--- config.mk ---
export PLATFORM = asap7
export DESIGN_NAME = rc4_prga_decrypt
export DESIGN_NICKNAME = d
export VERILOG_FILES = /design/src/rtl/rc4_pkg.sv /design/src/rtl/rc4_prga_decrypt.sv
export SDC_FILE = /design/constraint.sdc
export NUM_CORES = 1
export LEC_CHECK = 0
export ABC_AREA = 1
export BUFFER_PORTS_ARGS = -buffer_cell BUFx3_ASAP7_75t_R
export CAP_MARGIN = 20
export CORE_ASPECT_RATIO = 1.1
export CORE_UTILIZATION = 52
export CORNER = TC
export DETAILED_ROUTE_END_ITERATION = 6
export GPL_TIMING_DRIVEN = 1
export MAX_ROUTING_LAYER = M5
export PLACE_DENSITY_LB_ADDON = 0.12
export SYNTH_ARGS = -nofsm -noshare
export SYNTH_HDL_FRONTEND = slang
export SYNTH_SLANG_ARGS = --single-unit
--- constraint.sdc ---
# times in ps, capacitances in fF
create_clock -name clk -period 754 [get_ports clk]
set_input_delay 37.7 -clock clk [delete_from_list [all_inputs] [get_ports clk]]
set_output_delay 37.7 -clock clk [all_outputs]
set_load 0.5 [all_outputs]
--- src/rtl/rc4_pkg.sv ---
// Shared types and constants for the RC4 keystream/decrypt stage.
// Build option: RC4_CHAR_CHECK_EN adds the plaintext character filter and key_valid.
package rc4_pkg;

  localparam int unsigned S_SIZE  = 256;
  localparam int unsigned STATE_W = 5;

  typedef logic [7:0]         byte_t;
  typedef logic [STATE_W-1:0] state_t;

  localparam state_t ST_IDLE     = 5'd0;
  localparam state_t ST_INC_I    = 5'd1;
  localparam state_t ST_RD_SI    = 5'd2;
  localparam state_t ST_WAIT_SI  = 5'd3;
  localparam state_t ST_LATCH_SI = 5'd4;
  localparam state_t ST_RD_SJ    = 5'd5;
  localparam state_t ST_WAIT_SJ  = 5'd6;
  localparam state_t ST_LATCH_SJ = 5'd7;
  localparam state_t ST_WR_SI    = 5'd8;
  localparam state_t ST_WR_SJ    = 5'd9;
  localparam state_t ST_RD_F     = 5'd10;
  localparam state_t ST_WAIT_F   = 5'd11;
  localparam state_t ST_LATCH_F  = 5'd12;
  localparam state_t ST_WR_MSG   = 5'd13;
  localparam state_t ST_NEXT     = 5'd14;
  localparam state_t ST_DONE     = 5'd15;
  localparam state_t ST_ABORT    = 5'd16;

  localparam byte_t CHAR_LO    = 8'h61;
  localparam byte_t CHAR_HI    = 8'h7A;
  localparam byte_t CHAR_SPACE = 8'h20;

  // Lowercase letter or space: the only plaintext a correct key can produce.
  function automatic logic is_char_ok(input byte_t b);
    return ((b >= CHAR_LO) && (b <= CHAR_HI)) || (b == CHAR_SPACE);
  endfunction

endpackage

--- src/rtl/rc4_prga_decrypt.sv ---
// RC4 keystream generation over the shared S memory, XOR with the encrypted ROM into the message RAM.
// Build option: RC4_CHAR_CHECK_EN enables the plaintext filter, the ABORT state and key_valid.
module rc4_prga_decrypt
  import rc4_pkg::*;
#(
  parameter int unsigned MSG_LEN = 32,
  parameter int unsigned MSG_AW  = 5
) (
  input  logic              clk,
  input  logic              reset,
  input  logic              start_decrypt,
  input  logic [7:0]        s_q,
  input  logic [7:0]        rom_q,
  output logic [7:0]        s_address,
  output logic [7:0]        s_data,
  output logic              s_wren,
  output logic [MSG_AW-1:0] rom_address,
  output logic [MSG_AW-1:0] msg_address,
  output logic [7:0]        msg_data,
  output logic              msg_wren,
`ifdef RC4_CHAR_CHECK_EN
  output logic              key_valid,
`endif
  output logic              finish
);

  localparam int unsigned K_W = MSG_AW + 1;

  state_t         r_state, w_state_nxt;
  byte_t          r_i, r_j, r_si, r_sj, r_f;
  byte_t          w_i_nxt, w_j_nxt, w_si_nxt, w_sj_nxt, w_f_nxt;
  logic [K_W-1:0] r_k, w_k_nxt, w_k_inc;

  byte_t             w_s_address, w_s_data, w_msg_data;
  logic              w_s_wren, w_msg_wren, w_finish, w_key_valid;
  logic [MSG_AW-1:0] w_msg_address;

  assign w_k_inc = r_k + K_W'(1);

  // Next state and datapath updates.
  always_comb begin
    w_state_nxt = r_state;
    w_i_nxt     = r_i;
    w_j_nxt     = r_j;
    w_si_nxt    = r_si;
    w_sj_nxt    = r_sj;
    w_f_nxt     = r_f;
    w_k_nxt     = r_k;
    case (r_state)
      ST_IDLE: begin
        if (start_decrypt) begin
          w_state_nxt = ST_INC_I;
          w_i_nxt     = '0;
          w_j_nxt     = '0;
          w_k_nxt     = '0;
        end
      end
      ST_INC_I: begin
        w_i_nxt     = r_i + 8'd1;
        w_state_nxt = ST_RD_SI;
      end
      ST_RD_SI:    w_state_nxt = ST_WAIT_SI;
      ST_WAIT_SI:  w_state_nxt = ST_LATCH_SI;
      ST_LATCH_SI: begin
        w_si_nxt    = s_q;
        w_j_nxt     = r_j + s_q;
        w_state_nxt = ST_RD_SJ;
      end
      ST_RD_SJ:    w_state_nxt = ST_WAIT_SJ;
      ST_WAIT_SJ:  w_state_nxt = ST_LATCH_SJ;
      ST_LATCH_SJ: begin
        w_sj_nxt    = s_q;
        w_state_nxt = ST_WR_SI;
      end
      ST_WR_SI:    w_state_nxt = ST_WR_SJ;
      ST_WR_SJ:    w_state_nxt = ST_RD_F;
      ST_RD_F:     w_state_nxt = ST_WAIT_F;
      ST_WAIT_F:   w_state_nxt = ST_LATCH_F;
      ST_LATCH_F: begin
        w_f_nxt     = s_q ^ rom_q;
`ifdef RC4_CHAR_CHECK_EN
        w_state_nxt = is_char_ok(w_f_nxt) ? ST_WR_MSG : ST_ABORT;
`else
        w_state_nxt = ST_WR_MSG;
`endif
      end
      ST_WR_MSG:   w_state_nxt = ST_NEXT;
      ST_NEXT: begin
        w_k_nxt     = w_k_inc;
        w_state_nxt = (w_k_inc == K_W'(MSG_LEN)) ? ST_DONE : ST_INC_I;
      end
      ST_DONE, ST_ABORT: begin
        if (!start_decrypt) w_state_nxt = ST_IDLE;
      end
      default:     w_state_nxt = ST_IDLE;
    endcase
  end

  // Outputs are decoded from the upcoming state so the registered values line up with it.
  always_comb begin
    w_s_address   = '0;
    w_s_data      = '0;
    w_s_wren      = 1'b0;
    w_msg_address = '0;
    w_msg_data    = '0;
    w_msg_wren    = 1'b0;
    w_finish      = 1'b0;
    w_key_valid   = 1'b0;
    case (w_state_nxt)
      ST_RD_SI: w_s_address = w_i_nxt;
      ST_RD_SJ: w_s_address = w_j_nxt;
      ST_WR_SI: begin
        w_s_address = w_i_nxt;
        w_s_data    = w_sj_nxt;
        w_s_wren    = 1'b1;
      end
      ST_WR_SJ: begin
        w_s_address = w_j_nxt;
        w_s_data    = w_si_nxt;
        w_s_wren    = 1'b1;
      end
      ST_RD_F:  w_s_address = w_si_nxt + w_sj_nxt;
      ST_WR_MSG: begin
        w_msg_address = w_k_nxt[MSG_AW-1:0];
        w_msg_data    = w_f_nxt;
        w_msg_wren    = 1'b1;
      end
      ST_DONE: begin
        w_finish    = 1'b1;
        w_key_valid = 1'b1;
      end
      ST_ABORT: w_finish = 1'b1;
      default: ;
    endcase
  end

  always_ff @(posedge clk or negedge reset) begin
    if (!reset) begin
      r_state     <= ST_IDLE;
      r_i         <= '0;
      r_j         <= '0;
      r_si        <= '0;
      r_sj        <= '0;
      r_f         <= '0;
      r_k         <= '0;
      s_address   <= '0;
      s_data      <= '0;
      s_wren      <= 1'b0;
      rom_address <= '0;
      msg_address <= '0;
      msg_data    <= '0;
      msg_wren    <= 1'b0;
      finish      <= 1'b0;
`ifdef RC4_CHAR_CHECK_EN
      key_valid   <= 1'b0;
`endif
    end else begin
      r_state     <= w_state_nxt;
      r_i         <= w_i_nxt;
      r_j         <= w_j_nxt;
      r_si        <= w_si_nxt;
      r_sj        <= w_sj_nxt;
      r_f         <= w_f_nxt;
      r_k         <= w_k_nxt;
      s_address   <= w_s_address;
      s_data      <= w_s_data;
      s_wren      <= w_s_wren;
      rom_address <= w_k_nxt[MSG_AW-1:0];
      msg_address <= w_msg_address;
      msg_data    <= w_msg_data;
      msg_wren    <= w_msg_wren;
      finish      <= w_finish;
`ifdef RC4_CHAR_CHECK_EN
      key_valid   <= w_key_valid;
`endif
    end
  end

`ifndef RC4_CHAR_CHECK_EN
  logic w_unused;
  assign w_unused = w_key_valid;
`endif

endmodule

==> qor_table.md, run 1 <==
| Item | Value |
| --- | --- |
| Outcome | finished clean |
| Final antenna diode count | 0 |
| Synth top area share | 43.2% |
| Reg2reg path depth | 11 |
| Critical R2R Capture | s_address[4] |
| IO buf count | 55 |
| Synth Warn # | 1 |
| Maximum clock skew at final layout | 4.85 ps |
| Die outline area | 175 um^2 |
| Min cycle time layout | 435 ps |
| CTS tree | done |
| Post-CTS repair timing setup buffer count | 0 |
| Overall track demand over capacity in global routing | 11.2% |
| Cell area after placement | 74.1 um^2 |
| Placement-stage worst setup slack | 323 ps |
| Vias after detailed routing | 4224 |
| Deepest level of the CTS H-tree | 3 |
| HPWL after DPL | 908 um |
| Total leakage power | 53.5 nW |
| Per-instance average area after synthesis | 0.138 um^2 |
| Clock transition at the registers of the reported paths | 25 ps |
| Yosys cell types | 38 |
| Fmax | 2.30 GHz |
| Resize count post-CTS | 0 |
| Critical Path Start Type | register |
| Hold buffers post-CTS | 2 |
| Number of vias per cell | 6.16 |
| Num rows | 43 |
| Total Power | 0.000607 W |
| Gate Count Post-Synth | 476 |
| Average wire per cell in the routed design | 1.72 um |
| Top Ports | 56 |
| Net count, final | 617 |
| Library cell used as clock root buffer | BUFx4 |
| Setup Crit Path Kind | reg2reg |
| Placeable core area | 124 um^2 |
| Clock Tree Buf Depth | 2 |
| DRT antenna net count | 0 |
| Share of post-route cells with drive strength above 1 | 27.7% |
| Arrival time at the worst endpoint | 480 ps |
| Most crowded layer after global routing | M2 |
| DRC errors left | 0 |
| Count of final setup violators | 0 |
| Headroom to the max-slew limit | 55.6% |
| Total gr overflow | 0 |
| Sequential cell area fraction in the yosys report | 43.2% |
| Worst vdd rail ir drop | 3.43 mV |
| Worst min path class | in2async |
| Number of global-route vias before repair | 3819 |
| Biggest area consumer among synthesized cells | DFFASRHQNx1 |
| Unrepaired setup endpoints after global routing | false |
| Global-route track usage on M2 | 20.8% |
| Slew at the pin with the worst max-slew slack | 142 ps |
| Clk Latency, worst-skew pair | 64 ps |
| Max capacitance violation total | 0 |
| Routed WL | 1.18 mm |
| Number of buffers inserted during clock tree synthesis | 9 |
| Starting density of the core | 53.0% |
| Worst reg2reg path startpoint | r_state[4] |
| Crit path capture type | register |
| Global-route M3 utilization | 16.7% |
| Final worst-path cycle share | 57.7% |
| Global-route wire length before repair | 1.94 mm |
| Count of pins over their slew limit | 0 |
| M4 capacity usage during global routing | 2.15% |
| Hold Vio Cnt, Final | 0 |
| Number of register bits inferred by synthesis | 75 |
| Maximum fanout along the worst path | 11 |
| Initial drt markers | 83 |
| First drt pass iteration count | 4 |
| Floorplan die height | 13.8 um |
| Aggregate negative setup slack | 0 ps |
| Maximum number of pins on one net before global-route repair | 76 |
| Global placer's final weighted congestion | 0.621 |
| Power Dens Cells | 7940 nW/um^2 |
| Sinks on Clock Net | 75 |
| Top post-synthesis cells by area | DFFASRHQNx1 (43%), INVx1 (6.5%), OAI21x1 (5.1%) |
| Final Cell Area | 76.4 um^2 |
| Die Width | 12.7 um |
| Slack of the worst reg-to-reg path | 319 ps |
| Required time of the critical path | 799 ps |
| Final Worst Setup Slack | 319 ps |
| Post-Synthesis Cell Area | 65.7 um^2 |
| Layout overhead on the synthesized area | 16.2% |
[per-layer routing]
| layer | routed length [um] | vias to the layer above |
|---|---|---|
| M4 | 101 | 44 |
| M7 | 0 | - |
| M6 | 0 | 0 |
| M3 | 596 | 226 |
| M2 | 448 | 2319 |
| M5 | 35 | 0 |
| M1 | - | 1635 |
[cell families after synthesis]
logic type,Yosys count,synth area share [%]
XOR/XNOR,27,6.61
adder cells (fa/ha/maj),4,1.13
AO/OA/AOI/OAI,97,16.5
buffers and inverters,127,10.3
AND/OR/NAND/NOR,145,22.1
flip-flops,75,43.2
other,1,0.0665
[how the worst max path moves through the flow]
stage                   end        from  cells past startpoint
2_1_floorplan  s_address[4]  r_state[2]                     12
3_3_place_gp   s_address[4]  r_state[4]                     11
3_5_place_dp   s_address[4]  r_state[4]                     11
4_1_cts        s_address[4]  r_state[4]                     11
5_1_grt        s_address[4]  r_state[4]                     11
6_report       s_address[4]  r_state[4]                     11
[final cells by class]
class | instances | area, um^2
sequential | 75 | 28.4
timing repair buffer | 59 | 5.35
multi-input combinational | 273 | 30.5
clock buffer | 13 | 1.52
tap | 86 | 2.51
tie | 75 | 3.28
clock inverter | 3 | 0.248
fill | 658 | 47.7
inverter | 102 | 4.56
[critical path: stages, from the launching register on]
cell         delay, ps
DFFASRHQNx1         98
NAND3x2             62
NOR2x2              48
NAND2x1             23
NAND2x1             22
NAND2x2             24
INVx3               12
FAx1                43
INVx1               16
AO21x1              24
XOR2x2              27
OAI21x1             11
[state kept, by name, indices dropped and copies added, names as in the netlist, 5 cells and up]
name,count
msg_address,5
msg_data,8
r_i,8
r_j,8
r_k,6
r_si,8
r_sj,8
r_state,5
s_address,8
s_data,8
[cells in the final DEF, fill, tap and decap left out, types with 4 or more instances in the layout]
cell          n
BUFx2         4
INVx1        97
XOR2x2       18
OAI21x1      29
NAND2x1      34
OA21x2        6
INVx3         4
NAND3x1       8
AO32x1       13
OR3x1         8
OR2x2         4
NOR2x1       24
DFFASRHQNx1  75
AO21x1       22
AOI21x1      12
NOR2x2        5
BUFx4         9
BUFx3        55
NAND2x2      12
AND3x1       18
XNOR2x2       8
TIEHIx1      75
AND2x2       28
AO22x1        6
[synthesized netlist by cell type (all sizes together)]
cell type  number
OA211           1
AO221           1
NAND2          46
AOI22           3
TIEHI           1
AND2           29
OR4             1
AOI21          12
OAI22           3
OA21            6
NOR2           29
AND4            1
AND3           18
MAJ             1
XNOR2           9
NAND3           9
DFFASRHQN      75
OR2             4
AO22            6
INV           102
XOR2           18
OAI21          29
OR3             8
BUF            25
AO32           13
AO21           23
FA              3
[power breakdown]
part | switching, W | internal, W
Combinational | 0.000214 | 0.000154
Sequential | 0.0000205 | 0.000139
Clock | 0.0000409 | 0.0000378
[metrics by stage]
step	util (%)	instances	hold slack, ps
final	61.5	686	1.20
after global routing	61.5	686	0.373
after CTS	61.2	684	2.07
after detailed placement	59.7	666	58.3
after global placement	59.7	666	57.2
after floorplan	-	550	16.5
Power figures use the tool's default switching activity.
==> run 2: changes to the inputs <==
==> constraint.sdc (replaced) <==
# times in ps, capacitances in fF
create_clock -name clk -period 380 [get_ports clk]
set_input_delay 19 -clock clk [delete_from_list [all_inputs] [get_ports clk]]
set_output_delay 19 -clock clk [all_outputs]
set_load 0.5 [all_outputs]
==> run 2 against run 1 <==
Cell count grew 5.7%. First-iteration DRC count rose by 1.2%. Sequential cell count did not move. Sequential share of layout area shrank 1.5 points. Critical path depth decreased by 1. Critical endpoint is now s_address[7]. Largest cell class unchanged.
==> qor_table.md, run 2 (same netlist as run 1, synthesis figures left out) <==
| Item | Value | vs previous |
| --- | --- | --- |
| Outcome | finished clean | unchanged |
| Total Power | 0.00125 W | was 0.000607 W |
| Global-route wire length before repair | 2.01 mm | was 1.94 mm |
| Number of global-route vias before repair | 4128 | was 3819 |
| Commonest non-fill, non-tap cell in the layout | INVx1 | unchanged |
| Initial drt markers | 84 | was 83 |
| Number of cells on the worst hold path | 3 |  |
| Library cell used as clock root buffer | BUFx4 | unchanged |
| Wire length on M3 | 630 um | was 596 um |
| Hold Vio Cnt, Final | 0 | unchanged |
| Required time of the critical path | 426 ps | was 799 ps |
| Sinks on Clock Net | 75 | unchanged |
| Maximum fanout along the worst path | 8 | was 11 |
| Number of buffers inserted during clock tree synthesis | 9 | unchanged |
| CTS tree | done | unchanged |
| Most used cells in the layout excluding fill and tap cells | INVx1 (96), DFFASRHQNx1 (75), TIEHIx1 (75) | was INVx1 (97), DFFASRHQNx1 (75), TIEHIx1 (75) |
| Worst min path class | in2reg | was in2async |
| Num rows | 43 | unchanged |
| Length of routed wiring on M2 | 469 um | was 448 um |
| Layout overhead on the synthesized area | 21.2% | was 16.2% |
| Number of vias per cell | 6.06 | was 6.16 |
| Routed WL | 1.23 mm | was 1.18 mm |
| Aggregate negative setup slack | 0 ps | unchanged |
| Share of post-route cells with drive strength above 1 | 32.2% | was 27.7% |
| IO buf count | 55 | unchanged |
| Multi-input gate area in the final layout | 30.5 um^2 | unchanged |
| Crit path capture type | register | unchanged |
| Die outline area | 175 um^2 | unchanged |
| Total gr overflow | 0 | unchanged |
| HPWL after DPL | 950 um | was 908 um |
| Deepest level of the CTS H-tree | 3 | unchanged |
| Count of pins over their slew limit | 0 | unchanged |
| Fillcell total | 702 | was 658 |
| Net count, final | 656 | was 617 |
| Final antenna diode count | 0 | unchanged |
| Average wire per cell in the routed design | 1.70 um | was 1.72 um |
| Clock Tree Buf Depth | 2 | unchanged |
| Headroom to the max-slew limit | 60.4% | was 55.6% |
| Vias after detailed routing | 4391 | was 4224 |
| Floorplan die height | 13.8 um | unchanged |
| Final Worst Setup Slack | 15.6 ps | was 319 ps |
| Critical Path Start Type | register | unchanged |
| Placement-stage worst setup slack | 11.8 ps | was 323 ps |
| Fmax | 2.74 GHz | was 2.30 GHz |
| Overall track demand over capacity in global routing | 11.6% | was 11.2% |
| Maximum number of pins on one net before global-route repair | 76 | unchanged |
| M4 Routed Length | 98 um | was 101 um |
| Min cycle time layout | 364 ps | was 435 ps |
| Power Dens Cells | 15700 nW/um^2 | was 7940 nW/um^2 |
| Worst vdd rail ir drop | 6.64 mV | was 3.43 mV |
| Slew at the pin with the worst max-slew slack | 127 ps | was 142 ps |
| Setup Crit Path Kind | reg2reg | unchanged |
| Global placer's final weighted congestion | 0.630 | was 0.621 |
| Total leakage power | 57.9 nW | was 53.5 nW |
| Maximum clock skew at final layout | 3.88 ps | was 4.85 ps |
| DRT antenna net count | 0 | unchanged |
| Area taken by flip-flops and latches | 28.4 um^2 | unchanged |
| Clk Latency, worst-skew pair | 64 ps | about the same |
| Count of final setup violators | 0 | unchanged |
| DRC errors left | 0 | unchanged |
| Die Width | 12.7 um | unchanged |
| Top Ports | 56 | unchanged |
| Hold Worst Slack | 2.54 ps | was 1.20 ps |
| Starting density of the core | 53.0% | unchanged |
| Placeable core area | 124 um^2 | unchanged |
| Arrival time at the worst endpoint | 411 ps | was 480 ps |
| Clock transition at the registers of the reported paths | 25 ps | about the same |
| Max capacitance violation total | 0 | unchanged |
| Unrepaired setup endpoints after global routing | false | unchanged |
| First drt pass iteration count | 3 | was 4 |
| Reg2reg path depth | 10 | was 11 |
| Final worst-path cycle share | 95.9% | was 57.7% |
==> run 2: final timing paths <==
kind                            slack [ps]      endpoint       start
worst max-delay path                    16  s_address[7]  r_state[3]
worst min-delay path                     3     s_data[3]      s_q[3]
worst max register to register          16  s_address[7]  r_state[3]
worst min register to register          59        r_j[1]      r_j[1]
max in group asynchronous              276       r_si[6]       reset
min in group asynchronous               16        r_i[4]       reset
==> run 2: per-stage QoR <==
stage / utilization [%] / area, um^2 / cells
after floorplan: - / 69.0 / 550
after global placement: 60.7 / 75.4 / 680
after detailed placement: 60.7 / 75.4 / 680
after CTS: 63.5 / 78.8 / 718
after global routing: 64.2 / 79.7 / 725
final: 64.2 / 79.7 / 725
==> run 2: routing by layer <==
metal,vias to the layer above,track usage (%),share of wire (%)
M7,-,-,0
M6,0,-,0
M5,0,2.69,2.8
M4,38,2.01,8.0
M3,202,18.3,51
M2,2438,20.7,38
M1,1713,-,-
==> run 2: cell type report <==
| class | count | area share [%] |
|---|---|---|
| flip-flops and latches | 75 | 35.7 |
| multi-input cells | 273 | 38.3 |
| tie cells | 75 | 4.12 |
| clock buffers | 12 | 1.85 |
| well taps | 86 | 3.15 |
| clock inverters | 4 | 0.476 |
| inverters | 102 | 5.74 |
| repair buffers | 98 | 10.7 |
==> run 2: critical path, cell delays in order (launching register included) <==
cell         delay (ps)
DFFASRHQNx1          84
NAND3x2              40
BUFx3                36
OAI21x1              14
NAND2x1              31
XNOR2x2              51
OR2x2                29
NOR2x1               12
AOI21x1              13
AND2x2               24
OAI21x1              11
==> run 2: power breakdown <==
part | internal [W] | switching (W)
sequential | 0.000276 | 0.0000393
clock | 0.0000766 | 0.0000856
combinational | 0.000335 | 0.000437
total | 0.000688 | 0.000562
==> run 2: what timing repair did <==
action / in CTS / in global routing
setup buffers: 0 / 2
hold endpoints to repair: 45 / 40
gates resized for setup: 0 / 0
hold buffers: 22 / 4
setup endpoints to repair: 0 / 1
==> run 3: changes to the inputs <==
--- a/config.mk
+++ b/config.mk
@@ -5,13 +5,12 @@
 export SDC_FILE = /design/constraint.sdc
 export NUM_CORES = 1
 export LEC_CHECK = 0
-export ABC_AREA = 1
-export BUFFER_PORTS_ARGS = -buffer_cell BUFx3_ASAP7_75t_R
 export CAP_MARGIN = 20
 export CORE_ASPECT_RATIO = 1.1
 export CORE_UTILIZATION = 52
 export CORNER = TC
 export DETAILED_ROUTE_END_ITERATION = 6
+export DONT_BUFFER_PORTS = 1
 export GPL_TIMING_DRIVEN = 1
 export MAX_ROUTING_LAYER = M5
 export PLACE_DENSITY_LB_ADDON = 0.12
==> run 3 against run 2 <==
The flow now finishes with violations (setup timing). Fmax down 11%. Via count down 3.7%. Register-to-register slack worse by 45 ps. Power is 2.5% higher. Die area down 5.9%. Synthesized cell count shrank 13%. Count of clock-buffer cells in the layout up 1. Area after synthesis decreased by 6.9%. First-iteration DRC count increased by 15%.
==> qor_table.md, run 3 <==
| Item | Value | vs previous |
| --- | --- | --- |
| FFs w/ async S/R, synth | 100% | unchanged |
| DRC errors left | 0 | unchanged |
| Global placer's final weighted congestion | 0.658 | was 0.630 |
| Average wire per cell in the routed design | 1.85 um | was 1.70 um |
| First drt pass iteration count | 3 | unchanged |
| Clk Latency, worst-skew pair | 63 ps | was 64 ps |
| Maximum clock skew at final layout | 4.60 ps | was 3.88 ps |
| Count of pins over their slew limit | 0 | unchanged |
| Post-Synthesis Cell Area | 61.2 um^2 | was 65.7 um^2 |
| Clock Tree Buf Depth | 2 | unchanged |
| Sequential cell area fraction in the yosys report | 46.5% | was 43.2% |
| Yosys cell types | 40 | was 38 |
| Top Ports | 56 | unchanged |
| Biggest area consumer among synthesized cells | DFFASRHQNx1 | unchanged |
| Count of final setup violators | 3 | was 0 |
| Floorplan die height | 13.4 um | was 13.8 um |
| Vias after detailed routing | 4228 | was 4391 |
| Critical Path Start Type | register | unchanged |
| Sw Pwr | 0.000481 W | was 0.000562 W |
| Sinks on Clock Net | 75 | unchanged |
| Int Pwr | 0.000800 W | was 0.000688 W |
| Total gr overflow | 0 | unchanged |
| Global-route wire length before repair | 1.93 mm | was 2.01 mm |
| Maximum fanout along the worst path | 2 | was 8 |
| Library cell used as clock root buffer | BUFx4 | unchanged |
| Power Dens Cells | 17200 nW/um^2 | was 15700 nW/um^2 |
| Headroom to the max-slew limit | 61.5% | was 60.4% |
| Number of global-route vias before repair | 3931 | was 4128 |
| Synth Warn # | 1 | unchanged |
| Gate Count Post-Synth | 414 | was 476 |
| IO buf count | 0 | was 55 |
| Per-instance average area after synthesis | 0.148 um^2 | was 0.138 um^2 |
| Share of power burned in registers | 26.9% | was 25.3% |
| Overall track demand over capacity in global routing | 12.1% | was 11.6% |
| Share of post-route cells with drive strength above 1 | 40.9% | was 32.2% |
| Layout overhead on the synthesized area | 21.9% | was 21.2% |
| Cell with the most instances after synthesis | DFFASRHQNx1 | was INVx1 |
| Deepest level of the CTS H-tree | 3 | unchanged |
| Maximum number of pins on one net before global-route repair | 76 | unchanged |
| Fmax | 2.44 GHz | was 2.74 GHz |
| Final worst-path cycle share | 108% | was 95.9% |
| Slew at the pin with the worst max-slew slack | 123 ps | was 127 ps |
| Required time of the critical path | 437 ps | was 426 ps |
| Total Power | 0.00128 W | was 0.00125 W |
| Final Core Density | 65.3% | was 64.2% |
| Initial drt markers | 97 | was 84 |
| Hold Vio Cnt, Final | 0 | unchanged |
| Worst min path class | in2reg | unchanged |
| CTS tree | done | unchanged |
| Unrepaired setup endpoints after global routing | true | was false |
| Most frequent cells after synthesis | DFFASRHQNx1 (75), INVx1 (71), AO21x1 (24) | was INVx1 (97), DFFASRHQNx1 (75), NAND2x1 (34) |
| HPWL after DPL | 906 um | was 950 um |
| Number of vias per cell | 6.42 | was 6.06 |
| Clock network fraction of total power | 13.2% | was 13.0% |
| Sw Share | 37.5% | was 45.0% |
| Final Worst Setup Slack | -29.0 ps | was 15.6 ps |
| Min cycle time layout | 409 ps | was 364 ps |
| Starting density of the core | 53.6% | was 53.0% |
| Violations in the final reports | setup timing |  |
| Crit path capture type | register | unchanged |
| Routed WL | 1.22 mm | was 1.23 mm |
| Total leakage power | 52.7 nW | was 57.9 nW |
| Clock transition at the registers of the reported paths | 23 ps | was 25 ps |
| Synth top area share | 46.5% | was 43.2% |
| Top post-synthesis cells by area | DFFASRHQNx1 (46%), INVx1 (5.1%), XOR2x2 (3.9%) | was DFFASRHQNx1 (43%), INVx1 (6.5%), OAI21x1 (5.1%) |
| Arrival time at the worst endpoint | 466 ps | was 411 ps |
| Most used cells in the layout excluding fill and tap cells | DFFASRHQNx1 (75), TIEHIx1 (75), INVx1 (68) | was INVx1 (96), DFFASRHQNx1 (75), TIEHIx1 (75) |
| Hold Worst Slack | 2.23 ps | was 2.54 ps |
| Final antenna diode count | 0 | unchanged |
| Die Width | 12.3 um | was 12.7 um |
| Number of buffers inserted during clock tree synthesis | 9 | unchanged |
| Main flop type after synthesis | DFFASRHQNx1 | unchanged |
| Net count, final | 595 | was 656 |
| Die outline area | 165 um^2 | was 175 um^2 |
| Placeable core area | 114 um^2 | was 124 um^2 |
| Max capacitance violation total | 0 | unchanged |
| Num rows | 41 | was 43 |
| Comb pwr share | 59.9% | was 61.8% |
| Number of register bits inferred by synthesis | 75 | unchanged |
| Outcome | finished with violations | was finished clean |
| DRT antenna net count | 0 | unchanged |
| Worst vdd rail ir drop | 5.63 mV | was 6.64 mV |
| Setup Crit Path Kind | reg2reg | unchanged |
-- run 3: logic make-up after synthesis --
family                   count (synthesis)  synth area share, %
AO/OA/AOI/OAI                           90                 17.1
XOR/XNOR                                28                 7.39
adder cells (fa/ha/maj)                 17                 4.00
buffers and inverters                   98                 9.15
flip-flops                              75                 46.5
other                                    1               0.0715
AND/OR/NAND/NOR                        105                 15.9
-- run 3: worst paths after layout --
kind,startpoint,to,slack [ps],cells past startpoint
max,r_j[0],s_address[7],-29,13
min,s_q[1],r_j[1],2,4
max reg2reg,r_j[0],s_address[7],-29,13
min reg2reg,r_sj[7],r_sj[7],68,2
max in group asynchronous,reset,s_address[3],322,4
min in group asynchronous,reset,r_sj[5],13,4
-- run 3: layer usage --
layer / GRT usage, % / vias up / routed length [um]
M7: - / - / 0
M6: - / 0 / 0
M5: 3.11 / 0 / 43
M4: 1.86 / 42 / 102
M3: 18.7 / 226 / 619
M2: 21.9 / 2364 / 457
M1: - / 1596 / -
-- run 3: what timing repair did --
item / in CTS / in global routing
setup buffers: 4 / 4
endpoints found under the setup margin: 4 / 5
hold endpoints to repair: 106 / 10
cloned: 0 / 0
pin swaps: 7 / 9
hold buffers: 48 / 3
-- run 3: worst max-delay path: stages (launching register included) --
cell,delay [ps]
DFFASRHQNx1,64
INVx1,16
AND2x2,24
FAx1,22
INVx1,20
FAx1,25
MAJx2,34
MAJx2,29
MAJx2,26
MAJx2,26
XOR2x2,28
AO21x1,22
OA21x2,25
AO222x2,42
-- run 3: final cells by class --
type / instances / area (um^2)
fill: 602 / 39.6
sequential: 75 / 28.4
multi-input combinational: 240 / 27.1
timing repair buffer: 100 / 8.27
tie: 75 / 3.28
inverter: 72 / 3.21
tap: 82 / 2.39
clock buffer: 13 / 1.74
clock inverter: 2 / 0.160
-- run 3: stage by stage --
stage / instances / area [um^2] / TNS [ps] / worst slack (ps)
after CTS: 652 / 74.0 / -36.5 / -26.2
after floorplan: 488 / 64.5 / -49.5 / -30.1
after global placement: 585 / 68.1 / -34.9 / -21.1
after global routing: 659 / 74.6 / -87.0 / -35.9
final: 659 / 74.6 / -60.3 / -29.0
after detailed placement: 585 / 68.1 / -42.2 / -26.1
-- run 3: power groups by stage --
stage          sequential [W]  combinational (W)  clock [W]
6_report             0.000345           0.000768   0.000168
5_1_grt              0.000348           0.000799   0.000178
4_1_cts              0.000344           0.000750   0.000171
3_5_place_dp         0.000350           0.000708          0
3_3_place_gp         0.000349           0.000702          0
2_1_floorplan        0.000338           0.000603          0
